==> src/rtl/ecc_rd_ctrl_if.sv <==
// Bus bundle between the ECC read sequencer and its RAM, its SEC-DED decoder and its downstream consumer.
// The master modport is the sequencer's view; the slave modport is the surrounding storage/decoder/sink.
interface ecc_rd_ctrl_if #(
    parameter int DATA_WIDTH = 32,
    parameter int ECC_WIDTH  = 7,
    parameter int ADDR_WIDTH = 4
);
    logic                             fifo_empty;
    logic                             mem_rd_en;
    logic [ADDR_WIDTH-1:0]            mem_rd_addr;
    logic [DATA_WIDTH+ECC_WIDTH-1:0]  mem_rd_data;
    logic [DATA_WIDTH-1:0]            dec_datain;
    logic [ECC_WIDTH-1:0]             dec_corr;
    logic [DATA_WIDTH-1:0]            dec_dataout;
    logic                             dec_err;
    logic [DATA_WIDTH-1:0]            dout;
    logic                             dout_err;
    logic                             dout_valid;
    logic                             dout_ready;

    modport master (
        input  fifo_empty, mem_rd_data, dec_dataout, dec_err, dout_ready,
        output mem_rd_en, mem_rd_addr, dec_datain, dec_corr, dout, dout_err, dout_valid
    );

    modport slave (
        output fifo_empty, mem_rd_data, dec_dataout, dec_err, dout_ready,
        input  mem_rd_en, mem_rd_addr, dec_datain, dec_corr, dout, dout_err, dout_valid
    );
endinterface

==> src/rtl/ecc_rd_ctrl.sv <==
// ecc_rd_ctrl: pops words from the ECC FIFO RAM, runs them through the SEC-DED decoder, presents them valid/ready.
// Define ECC_ERR_CNT_EN to add the saturating 16-bit err_cnt output alongside the sticky error flag.
module ecc_rd_ctrl #(
    parameter int DATA_WIDTH = 32,
    parameter int ECC_WIDTH  = 7,
    parameter int ADDR_WIDTH = 4
) (
    input  logic                clk,
    input  logic                rst,
    ecc_rd_ctrl_if.master       bus,
    output logic [ADDR_WIDTH:0] rd_ptr,
    output logic                err_sticky,
    input  logic                err_clr
`ifdef ECC_ERR_CNT_EN
    ,
    output logic [15:0]         err_cnt
`endif
);

    typedef enum logic [1:0] {IDLE, RD, DEC, OUT} state_t;

    state_t state;
    state_t state_next;
    logic   issue;
    logic   load_dec;
    logic   load_out;
    logic   handshake;

    assign handshake = bus.dout_valid & bus.dout_ready;

    always_ff @(posedge clk) begin
        if (rst) begin
            state <= IDLE;
        end else begin
            state <= state_next;
        end
    end

    // A new read is only issued from IDLE or on the OUT handshake, so at most one word is ever in flight.
    always_comb begin
        state_next = state;
        issue      = 1'b0;
        load_dec   = 1'b0;
        load_out   = 1'b0;
        case (state)
            IDLE: begin
                if (!bus.fifo_empty) begin
                    issue      = 1'b1;
                    state_next = RD;
                end
            end
            RD: begin
                load_dec   = 1'b1;
                state_next = DEC;
            end
            DEC: begin
                load_out   = 1'b1;
                state_next = OUT;
            end
            OUT: begin
                if (handshake) begin
                    if (!bus.fifo_empty) begin
                        issue      = 1'b1;
                        state_next = RD;
                    end else begin
                        state_next = IDLE;
                    end
                end
            end
            default: state_next = IDLE;
        endcase
        if (rst) begin
            issue = 1'b0;
        end
    end

    assign bus.mem_rd_en   = issue;
    assign bus.mem_rd_addr = rd_ptr[ADDR_WIDTH-1:0];

    // The extra MSB toggles on each wrap so the write side can tell full from empty.
    always_ff @(posedge clk) begin
        if (rst) begin
            rd_ptr <= '0;
        end else if (issue) begin
            rd_ptr <= rd_ptr + 1'b1;
        end
    end

    always_ff @(posedge clk) begin
        if (rst) begin
            bus.dec_datain <= '0;
            bus.dec_corr   <= '0;
        end else if (load_dec) begin
            bus.dec_datain <= bus.mem_rd_data[DATA_WIDTH-1:0];
            bus.dec_corr   <= bus.mem_rd_data[DATA_WIDTH+ECC_WIDTH-1:DATA_WIDTH];
        end
    end

    always_ff @(posedge clk) begin
        if (rst) begin
            bus.dout       <= '0;
            bus.dout_err   <= 1'b0;
            bus.dout_valid <= 1'b0;
        end else if (load_out) begin
            bus.dout       <= bus.dec_dataout;
            bus.dout_err   <= bus.dec_err;
            bus.dout_valid <= 1'b1;
        end else if (handshake) begin
            bus.dout_valid <= 1'b0;
        end
    end

    // Setting wins over err_clr so an error delivered in the clearing cycle is never lost.
    always_ff @(posedge clk) begin
        if (rst) begin
            err_sticky <= 1'b0;
        end else if (handshake && bus.dout_err) begin
            err_sticky <= 1'b1;
        end else if (err_clr) begin
            err_sticky <= 1'b0;
        end
    end

`ifdef ECC_ERR_CNT_EN
    always_ff @(posedge clk) begin
        if (rst) begin
            err_cnt <= '0;
        end else if (handshake && bus.dout_err) begin
            if (err_clr) begin
                err_cnt <= 16'd1;
            end else if (err_cnt != 16'hFFFF) begin
                err_cnt <= err_cnt + 16'd1;
            end
        end else if (err_clr) begin
            err_cnt <= '0;
        end
    end
`endif

    assert property (@(posedge clk) disable iff (rst) bus.mem_rd_en |-> !bus.fifo_empty);

    assert property (@(posedge clk) disable iff (rst)
        (bus.dout_valid && !bus.dout_ready) |=> (bus.dout_valid && $stable(bus.dout) && $stable(bus.dout_err)));

endmodule

==> src/flat_wrapper.sv <==
// flat-port wrapper written by rule: the top's interface ports become plain ports
module ecc_rd_ctrl_flat 
#(
    parameter int DATA_WIDTH = 32,
    parameter int ECC_WIDTH  = 7,
    parameter int ADDR_WIDTH = 4
)
  (clk, rst, rd_ptr, err_sticky, err_clr, bus_fifo_empty, bus_mem_rd_data, bus_dec_dataout, bus_dec_err, bus_dout_ready, bus_mem_rd_en, bus_mem_rd_addr, bus_dec_datain, bus_dec_corr, bus_dout, bus_dout_err, bus_dout_valid);
  ecc_rd_ctrl_if #(.DATA_WIDTH(DATA_WIDTH), .ECC_WIDTH(ECC_WIDTH), .ADDR_WIDTH(ADDR_WIDTH)) bus_i ();
  input  logic clk;
  input  logic rst;
  output logic [ADDR_WIDTH:0] rd_ptr;
  output logic err_sticky;
  input  logic err_clr;
  input wire logic [$bits(bus_i.fifo_empty)-1:0] bus_fifo_empty;
  input wire logic [$bits(bus_i.mem_rd_data)-1:0] bus_mem_rd_data;
  input wire logic [$bits(bus_i.dec_dataout)-1:0] bus_dec_dataout;
  input wire logic [$bits(bus_i.dec_err)-1:0] bus_dec_err;
  input wire logic [$bits(bus_i.dout_ready)-1:0] bus_dout_ready;
  output wire logic [$bits(bus_i.mem_rd_en)-1:0] bus_mem_rd_en;
  output wire logic [$bits(bus_i.mem_rd_addr)-1:0] bus_mem_rd_addr;
  output wire logic [$bits(bus_i.dec_datain)-1:0] bus_dec_datain;
  output wire logic [$bits(bus_i.dec_corr)-1:0] bus_dec_corr;
  output wire logic [$bits(bus_i.dout)-1:0] bus_dout;
  output wire logic [$bits(bus_i.dout_err)-1:0] bus_dout_err;
  output wire logic [$bits(bus_i.dout_valid)-1:0] bus_dout_valid;
  assign bus_i.fifo_empty = bus_fifo_empty;
  assign bus_i.mem_rd_data = bus_mem_rd_data;
  assign bus_i.dec_dataout = bus_dec_dataout;
  assign bus_i.dec_err = bus_dec_err;
  assign bus_i.dout_ready = bus_dout_ready;
  assign bus_mem_rd_en = bus_i.mem_rd_en;
  assign bus_mem_rd_addr = bus_i.mem_rd_addr;
  assign bus_dec_datain = bus_i.dec_datain;
  assign bus_dec_corr = bus_i.dec_corr;
  assign bus_dout = bus_i.dout;
  assign bus_dout_err = bus_i.dout_err;
  assign bus_dout_valid = bus_i.dout_valid;
  ecc_rd_ctrl #(.DATA_WIDTH(DATA_WIDTH), .ECC_WIDTH(ECC_WIDTH), .ADDR_WIDTH(ADDR_WIDTH)) u_core (.clk(clk), .rst(rst), .bus(bus_i), .rd_ptr(rd_ptr), .err_sticky(err_sticky), .err_clr(err_clr));
endmodule
==> config.mk <==
export PLATFORM = asap7
export DESIGN_NAME = ecc_rd_ctrl_flat
export DESIGN_NICKNAME = d
export VERILOG_FILES = /design/src/rtl/ecc_rd_ctrl_if.sv /design/src/rtl/ecc_rd_ctrl.sv /design/src/flat_wrapper.sv
export SDC_FILE = /design/constraint.sdc
export NUM_CORES = 1
export LEC_CHECK = 0
export ABC_AREA = 1
export BUFFER_PORTS_ARGS = -buffer_cell BUFx3_ASAP7_75t_R
export CAP_MARGIN = 20
export CORE_ASPECT_RATIO = 0.7
export CORE_MARGIN = 1
export CORE_UTILIZATION = 53
export CORNER = TC
export DETAILED_ROUTE_END_ITERATION = 8
export GPL_TIMING_DRIVEN = 0
export PLACE_DENSITY_LB_ADDON = 0.3
export SYNTH_ARGS = -nofsm -noshare
export SYNTH_HDL_FRONTEND = slang
export SYNTH_SLANG_ARGS = --single-unit
==> constraint.sdc <==
# times in ps, capacitances in fF
create_clock -name clk -period 455 [get_ports clk]
set_input_delay 22.75 -clock clk [delete_from_list [all_inputs] [get_ports clk]]
set_output_delay 22.75 -clock clk [all_outputs]
set_load 0.5 [all_outputs]
==> asap7_excerpts/config.mk <==
# Some lines of asap7/config.mk
# A value set with ?= is a default, which the design's own settings replace.
export DONT_USE_CELLS          = *x1p*_ASAP7* *xp*_ASAP7*
export DONT_USE_CELLS          += SDF* ICG*
export PLACE_DENSITY ?= 0.60
export MIN_ROUTING_LAYER       ?= M2
export MIN_CLK_ROUTING_LAYER   ?= M4
export MAX_ROUTING_LAYER       ?= M7
==> asap7_excerpts/tech.lef <==
# Some lines of asap7/lef/asap7_tech_1x_201209.lef
LAYER M2
  TYPE ROUTING ;
  DIRECTION HORIZONTAL ;
  WIDTH 0.018 ;
  PITCH 0.045 0.036 ;
END M2
LAYER M3
  TYPE ROUTING ;
  DIRECTION VERTICAL ;
  PITCH 0.036 ;
  WIDTH 0.018 ;
END M3
LAYER M4
  TYPE ROUTING ;
  DIRECTION HORIZONTAL ;
  PITCH 0.048 ;
  WIDTH 0.024 ;
END M4
LAYER M5
  TYPE ROUTING ;
  DIRECTION VERTICAL ;
  PITCH 0.048 ;
  WIDTH 0.024 ;
END M5
LAYER M6
  TYPE ROUTING ;
  DIRECTION HORIZONTAL ;
  PITCH 0.064 ;
  WIDTH 0.032 ;
END M6
LAYER M7
  TYPE ROUTING ;
  DIRECTION VERTICAL ;
  PITCH 0.064 ;
  WIDTH 0.032 ;
  TYPE ROUTING ;
  DIRECTION VERTICAL ;
END M7
# Some lines of asap7/lef/asap7sc7p5t_28_R_1x_220121a.lef
SITE asap7sc7p5t
  CLASS CORE ;
  SIZE 0.054 BY 0.270 ;
END asap7sc7p5t
==> asap7_excerpts/setRC.tcl <==
# Some lines of asap7/setRC.tcl
# Resistance in kohm and capacitance in fF, per um of wire. Final timing uses extracted values instead.
set_layer_rc -layer M2 -resistance 4.62311E-02 -capacitance 1.84542E-01
set_layer_rc -layer M3 -resistance 3.63251E-02 -capacitance 1.53955E-01
set_layer_rc -layer M4 -resistance 2.03083E-02 -capacitance 1.89434E-01
set_layer_rc -layer M5 -resistance 1.93005E-02 -capacitance 1.71593E-01
set_layer_rc -layer M6 -resistance 1.18619E-02 -capacitance 1.76146E-01
set_layer_rc -layer M7 -resistance 1.25311E-02 -capacitance 1.47030E-01
set_wire_rc -signal -resistance 3.23151E-02 -capacitance 1.73323E-01
set_wire_rc -clock -resistance 5.13971E-02 -capacitance 1.44549E-01
==> asap7_excerpts/cells.lib <==
/* An excerpt, not the whole library; the values are those that the flow read. It holds, for a
   selection of cell families, the type with the most instances after synthesis of run 1. Some cells
   of the worst setup path after layout of run 1 are included. Some of that path's arcs have their
   delay table, with only the index points near the path's slews and loads. Of an arc's conditions,
   only those that set its delay on the path are kept. All files have the units and conditions of
   the first. Other cells, attributes and tables are omitted. */
/* asap7/lib/NLDM/asap7sc7p5t_INVBUF_RVT_TT_nldm_220122.lib.gz */
library (asap7sc7p5t_INVBUF_RVT_TT_nldm_211120) {
  delay_model : table_lookup;
  capacitive_load_unit (1,ff);
  leakage_power_unit : "1pW";
  time_unit : "1ps";
  voltage_unit : "1V";
  input_threshold_pct_fall : 50;
  input_threshold_pct_rise : 50;
  nom_temperature : 25;
  nom_voltage : 0.7;
  output_threshold_pct_fall : 50;
  output_threshold_pct_rise : 50;
  slew_lower_threshold_pct_fall : 10;
  slew_lower_threshold_pct_rise : 10;
  slew_upper_threshold_pct_fall : 90;
  slew_upper_threshold_pct_rise : 90;
  operating_conditions (PVT_0P7V_25C) {
    process : 1;
    temperature : 25;
    voltage : 0.7;
  }
  lu_table_template (delay_template_7x7_x1) {
    variable_1 : input_net_transition;
    variable_2 : total_output_net_capacitance;
  }
  cell (BUFx2_ASAP7_75t_R) {
    area : 0.0729;
    leakage_power () {
      value : 136.426;
    }
    pin (Y) {
      direction : output;
      function : "A";
    }
    pin (A) {
      direction : input;
      capacitance : 0.534279;
    }
  }
  cell (BUFx3_ASAP7_75t_R) {
    area : 0.08748;
    pin (Y) {
      direction : output;
      function : "A";
      timing () {
        related_pin : "A";
        timing_sense : positive_unate;
        timing_type : combinational;
        cell_fall (delay_template_7x7_x1) {
          index_1 ("10, 20, 40");
          index_2 ("1.44, 2.88");
          values ( \
            "18.3329, 20.5664", \
            "22.0225, 24.2364", \
            "28.2286, 30.5576" \
          );
        }
      }
    }
    pin (A) {
      direction : input;
      capacitance : 0.62959;
    }
  }
  cell (INVx1_ASAP7_75t_R) {
    area : 0.04374;
    leakage_power () {
      value : 51.1588;
    }
    pin (Y) {
      direction : output;
      function : "!A";
    }
    pin (A) {
      direction : input;
      capacitance : 0.619928;
    }
  }
}
/* asap7/lib/NLDM/asap7sc7p5t_OA_RVT_TT_nldm_211120.lib.gz */
library (asap7sc7p5t_OA_RVT_TT_nldm_211120) {
  cell (OA21x2_ASAP7_75t_R) {
    area : 0.10206;
    leakage_power () {
      value : 177.822;
    }
    pin (Y) {
      direction : output;
      function : "(A1 * B) + (A2 * B)";
    }
    pin (A1) {
      direction : input;
      capacitance : 0.554684;
    }
    pin (A2) {
      direction : input;
      capacitance : 0.584891;
    }
    pin (B) {
      direction : input;
      capacitance : 0.572654;
    }
  }
}
/* asap7/lib/NLDM/asap7sc7p5t_SEQ_RVT_TT_nldm_220123.lib */
library (asap7sc7p5t_SEQ_RVT_TT_nldm_220123) {
  lu_table_template (delay_template_7x7) {
    variable_1 : input_net_transition;
    variable_2 : total_output_net_capacitance;
  }
  cell (DFFHQNx1_ASAP7_75t_R) {
    area : 0.2916;
    leakage_power () {
      value : 229.737;
    }
    pin (QN) {
      direction : output;
      function : "IQN";
      timing () {
        related_pin : "CLK";
        timing_sense : non_unate;
        timing_type : rising_edge;
        cell_fall (delay_template_7x7) {
          index_1 ("10, 20, 40");
          index_2 ("2.88, 5.76, 11.52, 23.04");
          values ( \
            "60.6831, 73.1098, 93.7363, 131.906", \
            "63.9543, 76.3841, 97.0178, 135.181", \
            "69.5821, 82.014, 102.663, 140.816" \
          );
        }
      }
    }
    pin (CLK) {
      direction : input;
      capacitance : 0.474736;
    }
    pin (D) {
      direction : input;
      capacitance : 0.558822;
    }
    ff (IQN,IQNN) {
      clocked_on : "CLK";
      next_state : "!D";
    }
  }
}
/* asap7/lib/NLDM/asap7sc7p5t_SIMPLE_RVT_TT_nldm_211120.lib.gz */
library (asap7sc7p5t_SIMPLE_RVT_TT_nldm_211120) {
  lu_table_template (delay_template_7x7_x1) {
    variable_1 : input_net_transition;
    variable_2 : total_output_net_capacitance;
  }
  cell (NAND2x1_ASAP7_75t_R) {
    area : 0.08748;
    leakage_power () {
      value : 91.2355;
    }
    pin (Y) {
      direction : output;
      function : "(!A) + (!B)";
    }
    pin (A) {
      direction : input;
      capacitance : 0.990183;
    }
    pin (B) {
      direction : input;
      capacitance : 0.990331;
    }
  }
  cell (NOR3x2_ASAP7_75t_R) {
    area : 0.2916;
    pin (Y) {
      direction : output;
      function : "(!A * !B * !C)";
      timing () {
        related_pin : "A";
        timing_sense : negative_unate;
        timing_type : combinational;
        cell_fall (delay_template_7x7_x1) {
          index_1 ("10, 20, 40");
          index_2 ("2.88, 5.76, 11.52");
          values ( \
            "13.0369, 18.1001, 27.6019", \
            "16.4312, 21.3697, 31.0792", \
            "21.3755, 27.9257, 37.9333" \
          );
        }
      }
    }
    pin (A) {
      direction : input;
      capacitance : 2.66285;
    }
    pin (B) {
      direction : input;
      capacitance : 2.60414;
    }
    pin (C) {
      direction : input;
      capacitance : 2.40228;
    }
  }
  cell (XOR2x2_ASAP7_75t_R) {
    area : 0.16038;
    pin (Y) {
      direction : output;
      function : "(A * !B) + (!A * B)";
      timing () {
        related_pin : "B";
        timing_sense : negative_unate;
        timing_type : combinational;
        when : "A";
        cell_rise (delay_template_7x7_x1) {
          index_1 ("40, 80, 160");
          index_2 ("2.88, 5.76");
          values ( \
            "47.4716, 53.9766", \
            "55.7896, 62.2897", \
            "67.7605, 74.2719" \
          );
        }
      }
    }
    pin (A) {
      direction : input;
      capacitance : 0.920837;
    }
    pin (B) {
      direction : input;
      capacitance : 0.972031;
    }
  }
}
Cells and area after synthesis of run 1, for the excerpt's cell types
Instances and area: DFFHQNx1 (count 81, total area 23.620 µm²); OA21x2 (count 80, total area 8.165 µm²); INVx1 (count 79, total area 3.455 µm²); NAND2x1 (count 41, total area 3.587 µm²); BUFx2 (count 17, total area 1.239 µm²); BUFx3 (count 6, total area 0.525 µm²); XOR2x2 (count 3, total area 0.481 µm²); NOR3x2 (count 1, total area 0.292 µm²); other types (14) (count 67, total area 7.596 µm²); all cells (count 375, total area 48.960 µm²).

Worst setup path after layout of run 1, arc by arc
With extracted wires. A load is pins plus wire; the timer also models wire resistance, so a delay can differ from the table's value at that load.

Path type: reg-to-output. Clock arrival at the launching flip-flop: 62.1 ps.

Arcs: DFFHQNx1 (arc CLK to QN, transitions rise to fall, input wire delay 0.0 ps, input slew 22.1 ps, load 6.21 fF, arc delay 78.4 ps, output arrival 140.5 ps); XOR2x2 (arc B to Y, transitions fall to rise, input wire delay 0.5 ps, input slew 57.7 ps, load 3.62 fF, arc delay 52.7 ps, output arrival 193.6 ps); NOR3x2 (arc A to Y, transitions rise to fall, input wire delay 0.3 ps, input slew 23.1 ps, load 6.61 fF, arc delay 23.4 ps, output arrival 217.4 ps); BUFx3 (arc A to Y, transitions fall to fall, input wire delay 1.0 ps, input slew 35.8 ps, load 0.75 fF, arc delay 25.8 ps, output arrival 244.2 ps).

Arrival: 244.2 ps. Data required time: 432.3 ps. Slack: 188.0 ps.

==> results of run 1 <==
==> logic make-up (layout without fill, tap and decap cells) <==
kind of cell,count (synthesis),count (layout),share of synthesized area
AOI/OAI and AO/OA,125,125,0.273
xor gates and xnor gates,3,3,0.00983
buffers and inverters,111,402,0.125
DFF,81,81,0.482
and+or+nand+nor,55,55,0.109
==> layout make-up <==
type / count / area [um^2] / area share
inverter: 83 / 3.70 / 0.0493
sequential: 81 / 23.6 / 0.314
multi-input combinational: 183 / 19.2 / 0.256
timing repair buffer: 276 / 22.4 / 0.299
buffer: 28 / 2.43 / 0.0324
tap: 58 / 1.69 / 0.0225
clock buffer: 15 / 2.03 / 0.0270
==> stage by stage <==
| stage | hold slack (ps) | instance area [um^2] | setup slack (ps) | util |
|---|---|---|---|---|
| 6_report | 3.30 | 75.1 | 188 | 0.838 |
| 3_5_place_dp | 37.9 | 64.6 | 231 | 0.720 |
| 3_3_place_gp | 37.5 | 64.6 | 233 | 0.720 |
| 5_1_grt | 0.0133 | 75.1 | 178 | 0.838 |
| 4_1_cts | 0.745 | 75.0 | 185 | 0.836 |
| 2_1_floorplan | 33.6 | 49.0 | 247 | - |
==> routing by layer <==
layer,global-route usage,up-vias
M5,0.0516,0
M7,0,-
M6,0,0
M3,0.244,327
M1,-,1750
M4,0.0481,113
M2,0.238,2216
==> timing repair <==
action,in CTS,in global routing
hold buffers,115,2
endpoints found under the hold margin,79,2
endpoints found under the setup margin,0,0
==> path summary, 6_finish.rpt <==
kind | from | endpoint | slack, ps | cells after the start
worst min register to register | u_core.bus.dout_valid$_SDFFE_PP0P_ | u_core.bus.dout_valid$_SDFFE_PP0P_ | 72 | 2
worst max-delay path | u_core.state[0]$_SDFFE_PP0P_ | bus_mem_rd_en | 188 | 3
worst max register to register | u_core.state[1]$_SDFFE_PP0P_ | u_core.bus.dec_datain[30]$_SDFFE_PP0P_ | 229 | 6
worst min-delay path | bus_dec_dataout[12] | u_core.bus.dout[12]$_SDFFE_PP0P_ | 3 | 3
==> critical path, delay by kind of cell, from the launching register on <==
family | cells | cell delay (ps)
buffers and inverters | 1 | 26
DFF | 1 | 78
xor gates and xnor gates | 1 | 53
and+or+nand+nor | 1 | 23
==> power by group through the flow <==
stage	sequential [W]	clock [W]	combinational, W
6_report	0.000321	0.000153	0.000305
5_1_grt	0.000324	0.000159	0.000320
3_5_place_dp	0.000330	0	0.000285
2_1_floorplan	0.000328	0	0.000182
3_3_place_gp	0.000330	0	0.000281
4_1_cts	0.000321	0.000154	0.000303
==> placed cells by master, fill, tap and decap left out, drive strengths merged <==
| master | n |
|---|---|
| XOR2 | 3 |
| OAI21 | 3 |
| NOR3 | 2 |
| OR2 | 2 |
| BUF | 319 |
| OA21 | 80 |
| AO21 | 1 |
| NAND3 | 1 |
| INV | 83 |
| NAND2 | 43 |
| AOI21 | 8 |
| OA211 | 33 |
| DFFHQN | 81 |
| NOR2 | 7 |
==> state kept, by name, indices dropped and copies added, names as in the netlist <==
signal,cells
u_core.bus.dec_corr,7
u_core.bus.dec_datain,32
u_core.bus.dout,32
u_core.bus.dout_err,1
u_core.bus.dout_valid,1
u_core.err_sticky,1
u_core.rd_ptr,5
u_core.state,2
==> reports/qor.yml, run 1 <==
first_global_vias: 4493
netlist_area_um2: 49.0
finalWirelength_um: 1280
yosysWarnings: 1
ys_top_cells_by_count: "DFFHQNx1 (81), OA21x2 (80), INVx1 (79)"
highest_layer: "M5"
detailed_place_hpwl_um: 865
drive_above_1_share: 0.668
switching_share: 0.284
io_buffers: 159
min_path_type: "in2reg"
cts_buffers: 9
dr_wl_m3_um: 610
synth_most_common_cell: "DFFHQNx1"
total_power_w: 0.000779
power_density_nw_per_um2: 10400
cts-htree-levels: 3
drt_iter0_drc: 72
syn_inst: 375
finClkSkew_ps: 4.09
final_cell_count_no_fill: 724
firstDrtPassIters: 4
viasPerCell: 6.09
fin_crit_ps: 267
route.detailed.drc: 0
relSlewSlack: 0.792
power_frac_comb: 0.392
path_max_fanout: 6
die_area_um2: 135
ant_nets: 0
end_kind: "primary output"
die_h_um: 10.0
die_w_um: 13.5
leakage_nw: 75.4
synthArstFlopShare: 0
root_buffer: "BUFx4"
cap_violations: 0
synth_top_area_cell: "DFFHQNx1"
wl_m4_um: 140
initial_utilization: 0.546
ys_ff_latch: 81
clk_pin_slew_ps: 25
ys_types: 22
p_int_w: 0.000558
ioPinCount: 161
overflow: 0
required_ps: 432
gp_congestion: 0.551
cts.path.max_buffers: 2
max_stage_delay_ps: 78
cp.arrival_ps: 244
grt_pass1_wl_um: 2040
syn_area_per_cell_um2: 0.131
wire_per_inst_um: 1.77
status: "completed"
fin_tns_setup_ps: 0
fill_cells: 386
worstPathCellList: "XOR2x2, NOR3x2, BUFx3"
crit_slowest_cell: "DFFHQNx1"
ys_seq_area_frac: 0.482
cts_setup_buffers: 0
ctsResizeCount: 0
clkPwrFrac: 0.196
final_max_slew_viol_count: 0
critical_path_class: "reg2out"
synthesis.nets: 452
diodes: 0
hold_violations: 0
grt_max_degree: 13
final.period_utilization: 0.587
worstSetupStartpointType: "register"
synth_area_leaders: "DFFHQNx1 (48%), OA21x2 (17%), OA211x2 (7.9%), NAND2x1 (7.3%), INVx1 (7.1%)"
fin_nets: 739
rsz0062_at_grt: "no"
clock_latency_ps: 63
vias: 4406
area_delta_synth_final_pct: 53.4
seq_power_share: 0.412
rows: 29
cts.sinks: 81
cts_tree: "done"
m2Wirelength_um: 441
p_switching_w: 0.000222
synthFlopType: "DFFHQNx1"
placed_cells: 592
fmax_ghz: 3.75
timing.final.setup_violations: 0
synth_top_area_frac: 0.482
core_area_um2: 89.6
tightest_slew_ps: 66.6
gr-usage-all-layers: 0.119
ir_drop_mv: 2.72
No activity file was read; power rests on OpenSTA's default activity.
==> inputs of run 2 (changes only) <==
--- a/config.mk
+++ b/config.mk
@@ -10,7 +10,7 @@
 export CAP_MARGIN = 20
 export CORE_ASPECT_RATIO = 0.7
 export CORE_MARGIN = 1
-export CORE_UTILIZATION = 53
+export CORE_UTILIZATION = 49
 export CORNER = TC
 export DETAILED_ROUTE_END_ITERATION = 8
 export GPL_TIMING_DRIVEN = 0
==> constraint.sdc (replaced) <==
# times in ps, capacitances in fF
create_clock -name clk -period 270 [get_ports clk]
set_input_delay 13.5 -clock clk [delete_from_list [all_inputs] [get_ports clk]]
set_output_delay 13.5 -clock clk [all_outputs]
set_load 0.5 [all_outputs]
==> reports/qor.yml, run 2 (synthesized netlist as in run 1, its figures left out) <==
status: "completed"
cts_buffers: 9
tightest_slew_ps: 68.9
route.detailed.drc: 0
ioPinCount: 161
rows: 30
ctsResizeCount: 0
power_density_nw_per_um2: 17400
layout_commonest_cell: "BUFx2"
hold_violations: 0
min_path_type: "in2reg"
die_w_um: 13.9
fin_tns_setup_ps: 0
worstSetupStartpointType: "register"
clk_pin_slew_ps: 25
overflow: 0
drive_above_1_share: 0.687
fin_crit_ps: 260
gp_congestion: 0.537
path_max_fanout: 6
die_area_um2: 145
timing.final.setup_violations: 0
grt_pass1_wl_um: 1960
reg_top3: "u_core.bus.dec_datain: 32 flops, u_core.bus.dout: 32 flops, u_core.bus.dec_corr: 7 flops"
viasPerCell: 5.95
post_dp_cell_area_um2: 64.6
cts_tree: "done"
initial_utilization: 0.509
die_h_um: 10.4
ant_nets: 0
cap_violations: 0
gr-usage-all-layers: 0.104
final.period_utilization: 0.962
leakage_nw: 78.9
cp.arrival_ps: 246
required_ps: 257
first_global_vias: 4381
final_cell_mix: "BUFx2 (175), BUFx3 (165), DFFHQNx1 (81)"
design_area_um2: 78.5
grt_max_degree: 14
core_area_um2: 96.2
critical_path_class: "reg2out"
final_max_slew_viol_count: 0
firstDrtPassIters: 5
ir_drop_mv: 5.35
root_buffer: "BUFx4"
cts.sinks: 81
clock_latency_ps: 63
drt_iter0_drc: 85
finClkSkew_ps: 3.32
cts.path.max_buffers: 2
rsz0062_at_grt: "no"
vias: 4566
wire_per_inst_um: 1.70
fin_nets: 779
relSlewSlack: 0.785
area_delta_synth_final_pct: 60.4
fmax_ghz: 3.85
diodes: 0
io_buffers: 159
detailed_place_hpwl_um: 867
cts-htree-levels: 3
end_kind: "primary output"
cts_setup_buffers: 0
finalWirelength_um: 1310
## run 2: cell count changes in the layout (fill, tap and decap cells not counted)
cell    change
BUFx2      +39
BUFx24      +1
INVx3       +1
## run 2: final timing paths
kind,end,slack (ps),startpoint,depth (start not counted)
setup reg to reg,u_core.bus.dec_corr[0]$_SDFFE_PP0P_,44,u_core.state[0]$_SDFFE_PP0P_,5
setup / recovery,bus_mem_rd_en,10,u_core.state[0]$_SDFFE_PP0P_,3
hold / removal,u_core.bus.dec_datain[21]$_SDFFE_PP0P_,3,bus_mem_rd_data[21],4
hold reg to reg,u_core.bus.dout_valid$_SDFFE_PP0P_,73,u_core.bus.dout_valid$_SDFFE_PP0P_,2
## run 2: cell type report
class	count	area (um^2)
tap	60	1.75
clock inverter	1	0.0729
buffer	28	2.43
fill	412	17.7
multi-input combinational	183	19.2
sequential	81	23.6
inverter	83	3.70
clock buffer	15	2.39
timing repair buffer	316	25.4
## run 2: power breakdown
| group | total (W) | switching (W) | internal (W) |
|---|---|---|---|
| registers | 0.000542 | 0.0000456 | 0.000496 |
| logic | 0.000525 | 0.000215 | 0.000310 |
| clock network | 0.000300 | 0.000124 | 0.000176 |
## run 2: metrics by stage
| step | power (W) | util | cells | setup WS (ps) | hold WS [ps] |
|---|---|---|---|---|---|
| after global routing | 0.00140 | 0.816 | 767 | 1.02 | 0.182 |
| after detailed placement | 0.00104 | 0.672 | 594 | 45.0 | 28.4 |
| after global placement | 0.00103 | 0.672 | 594 | 48.1 | 28.3 |
| after CTS | 0.00136 | 0.791 | 734 | 8.70 | -23.1 |
| after floorplan | 0.000860 | - | 375 | 61.7 | 24.3 |
| final | 0.00137 | 0.816 | 767 | 10.2 | 2.82 |
## run 2: what timing repair did
item                                    4_1_cts  5_1_grt
endpoints found under the setup margin        0        0
hold endpoints to repair                     79       19
hold buffers                                124       33
## run 2: worst max-delay path, stage by stage, from the launching register on
cell and delay (ps):
DFFHQNx1 80, XOR2x2 53, NOR3x2 23, BUFx3 26
## run 2: per-layer routing
metal	global-route usage	part of all wire	routed length [um]
M7	0	0	0
M6	0	0	0
M5	0.0555	0.075	98
M4	0.0423	0.093	121
M3	0.201	0.48	630
M2	0.214	0.35	457
==> inputs of run 3 (changes only) <==
--- a/config.mk
+++ b/config.mk
@@ -5,7 +5,7 @@
 export SDC_FILE = /design/constraint.sdc
 export NUM_CORES = 1
 export LEC_CHECK = 0
-export ABC_AREA = 1
+export ABC_AREA = 0
 export BUFFER_PORTS_ARGS = -buffer_cell BUFx3_ASAP7_75t_R
 export CAP_MARGIN = 20
 export CORE_ASPECT_RATIO = 0.7
==> reports/qor.yml, run 3 <==
m2Wirelength_um: 504
fmax_ghz: 3.86
rows: 30
cp.arrival_ps: 246
layout_commonest_cell: "BUFx2"
setup_ws_ps: 11.0
yosysWarnings: 1
cp_top_family: "flip-flops"
design_area_um2: 77.7
hold_violations: 0
synth_most_common_cell: "INVx1"
syn_inst: 381
gp_congestion: 0.564
cap_violations: 0
final_cell_mix: "BUFx2 (181), BUFx3 (162), INVx1 (85)"
worstSetupStartpointType: "register"
timing.final.setup_violations: 0
wl_m4_um: 141
ys_ff_latch: 81
cts_tree: "done"
grt_max_degree: 14
timing.rr.end: "u_core.bus.dec_corr[0]$_SDFFE_PP0P_"
wire_per_inst_um: 1.79
drive_above_1_share: 0.634
crit_path_frequent_cell: "AND2x2"
detailed_place_hpwl_um: 933
post_dp_cell_area_um2: 64.3
synth_top_area_cell: "DFFHQNx1"
viasPerCell: 6.32
cts_setup_buffers: 0
tightest_slew_ps: 55.8
overflow: 0
worstPathCellList: "BUFx6f, AND2x2, AO31x2, AND2x2, BUFx3"
gr-usage-all-layers: 0.116
power_density_nw_per_um2: 12300
status: "completed"
initial_utilization: 0.507
root_buffer: "BUFx4"
die_h_um: 10.3
r2r-start: "u_core.state[0]$_SDFFE_PP0P_"
cts.sinks: 81
critPathBufInv: 2
reg2regPathDepth: 5
ioPinCount: 161
fin_crit_ps: 259
synthArstFlopShare: 0
ys_seq_area_frac: 0.486
route.detailed.drc: 0
final_max_slew_viol_count: 0
ant_nets: 0
synth_top_area_frac: 0.486
final_cell_count_no_fill: 767
first_global_vias: 4637
crit_slowest_cell: "DFFHQNx1"
finalWirelength_um: 1380
finClkSkew_ps: 3.39
leakage_nw: 78.2
syn_area_per_cell_um2: 0.128
ys_types: 23
dpl_worst_slack_ps: 36.4
core_area_um2: 95.8
end_kind: "primary output"
grt_pass1_wl_um: 2190
rsz0062_at_grt: "no"
firstDrtPassIters: 4
cts.path.max_buffers: 2
io_buffers: 159
cts_buffers: 9
reg_top3: "u_core.bus.dec_datain: 32 flops, u_core.bus.dout: 32 flops, u_core.bus.dec_corr: 7 flops"
final.period_utilization: 0.959
ir_drop_mv: 4.04
die_area_um2: 144
clk_pin_slew_ps: 25
path_max_fanout: 10
fin_tns_setup_ps: 0
path_depth: 5
min_path_type: "in2reg"
hold_path_startpoint: "err_clr"
dr_wl_m3_um: 631
hold_depth: 5
cts-htree-levels: 3
diodes: 0
fin_nets: 779
synthFlopType: "DFFHQNx1"
clock_latency_ps: 62
synthesis.nets: 458
max_stage_delay_ps: 64
regToRegSetupSlack_ps: 32
vias: 4846
relSlewSlack: 0.826
netlist_area_um2: 48.6
die_w_um: 13.9
drt_iter0_drc: 75
placed_cells: 600
startpoint: "u_core.state[0]$_SDFFE_PP0P_"
critical_path_class: "reg2out"
area_delta_synth_final_pct: 59.9
ys_top_cells_by_count: "INVx1 (85), DFFHQNx1 (81), OA211x2 (74)"
synth_area_leaders: "DFFHQNx1 (49%), OA211x2 (18%), AO21x1 (13%), INVx1 (7.7%), BUFx2 (4.5%)"
worst_hold_path.endpoint: "u_core.err_sticky$_SDFFE_PP0P_"
required_ps: 257
[run 3: changes by cell type in the layout (fill, tap and decap cells not counted), sizes merged, moves of 3 or more]
cell	delta
NAND2	-39
OA21	-76
OA211	+41
XOR2	-3
OR3	+3
AO21	+72
NOR2	-4
AND2	+4
AOI21	-7
[run 3: worst register-to-register path: stages (launching register included)]
cell	delay (ps)
DFFHQNx1	64
INVx1	31
NAND2x1	25
BUFx2	35
BUFx2	38
OA211x2	33
[run 3: metrics by stage]
step,hold WS (ps),power [W],util
final,3.77,0.000957,0.811
after global routing,2.30,0.000980,0.811
after CTS,-21.7,0.000948,0.790
after detailed placement,29.2,0.000642,0.671
after global placement,28.7,0.000639,0.671
after floorplan,26.6,0.000555,-
[run 3: logic make-up (layout without fill, tap and decap cells)]
kind of cell / Yosys count / after routing / synth area share
DFF: 81 / 81 / 0.486
buffers and inverters: 121 / 447 / 0.135
and+or+nand+nor: 21 / 21 / 0.0393
AOI/OAI and AO/OA: 158 / 158 / 0.340
[run 3: worst max-delay path by stage]
stage | slack, ps | end
after floorplan | 62 | u_core.bus.dec_corr[0]$_SDFFE_PP0P_
after global placement | 38 | u_core.bus.dec_corr[5]$_SDFFE_PP0P_
after detailed placement | 36 | u_core.bus.dec_corr[4]$_SDFFE_PP0P_
after CTS | 5 | bus_mem_rd_en
after global routing | 4 | bus_mem_rd_en
final | 11 | bus_mem_rd_en
[run 3: timing repair]
item | in CTS | in global routing
gates resized for setup | 0 | 1
endpoints found under the hold margin | 77 | 14
hold buffers | 124 | 27
setup endpoints to repair | 0 | 1
[run 3: report_power, final]
group	internal, W	leakage (nW)	switching (W)	total, W
Combinational	0.000159	56.8	0.000101	0.000260
Clock	0.000167	3.23	0.000122	0.000289
Sequential	0.000399	18.1	0.00000937	0.000408
Total	0.000725	78.2	0.000232	0.000957
[run 3: per-layer routing]
metal | GRT usage | vias to the layer above | part of all wire
M4 | 0.0498 | 110 | 0.10
M1 | - | 1917 | -
M7 | 0 | - | 0
M6 | 0 | 0 | 0
M5 | 0.0465 | 0 | 0.071
M3 | 0.221 | 354 | 0.46
M2 | 0.252 | 2465 | 0.37
[run 3: cell type report]
class                           count  area [um^2]
Inverter                           85         3.72
Fill cell                         385         18.1
Multi-Input combinational cell    179         18.4
Sequential cell                    81         23.6
Clock inverter                      1       0.0729
Tap cell                           60         1.75
Buffer                             36         2.89
Timing Repair Buffer              310         24.9
Clock buffer                       15         2.29
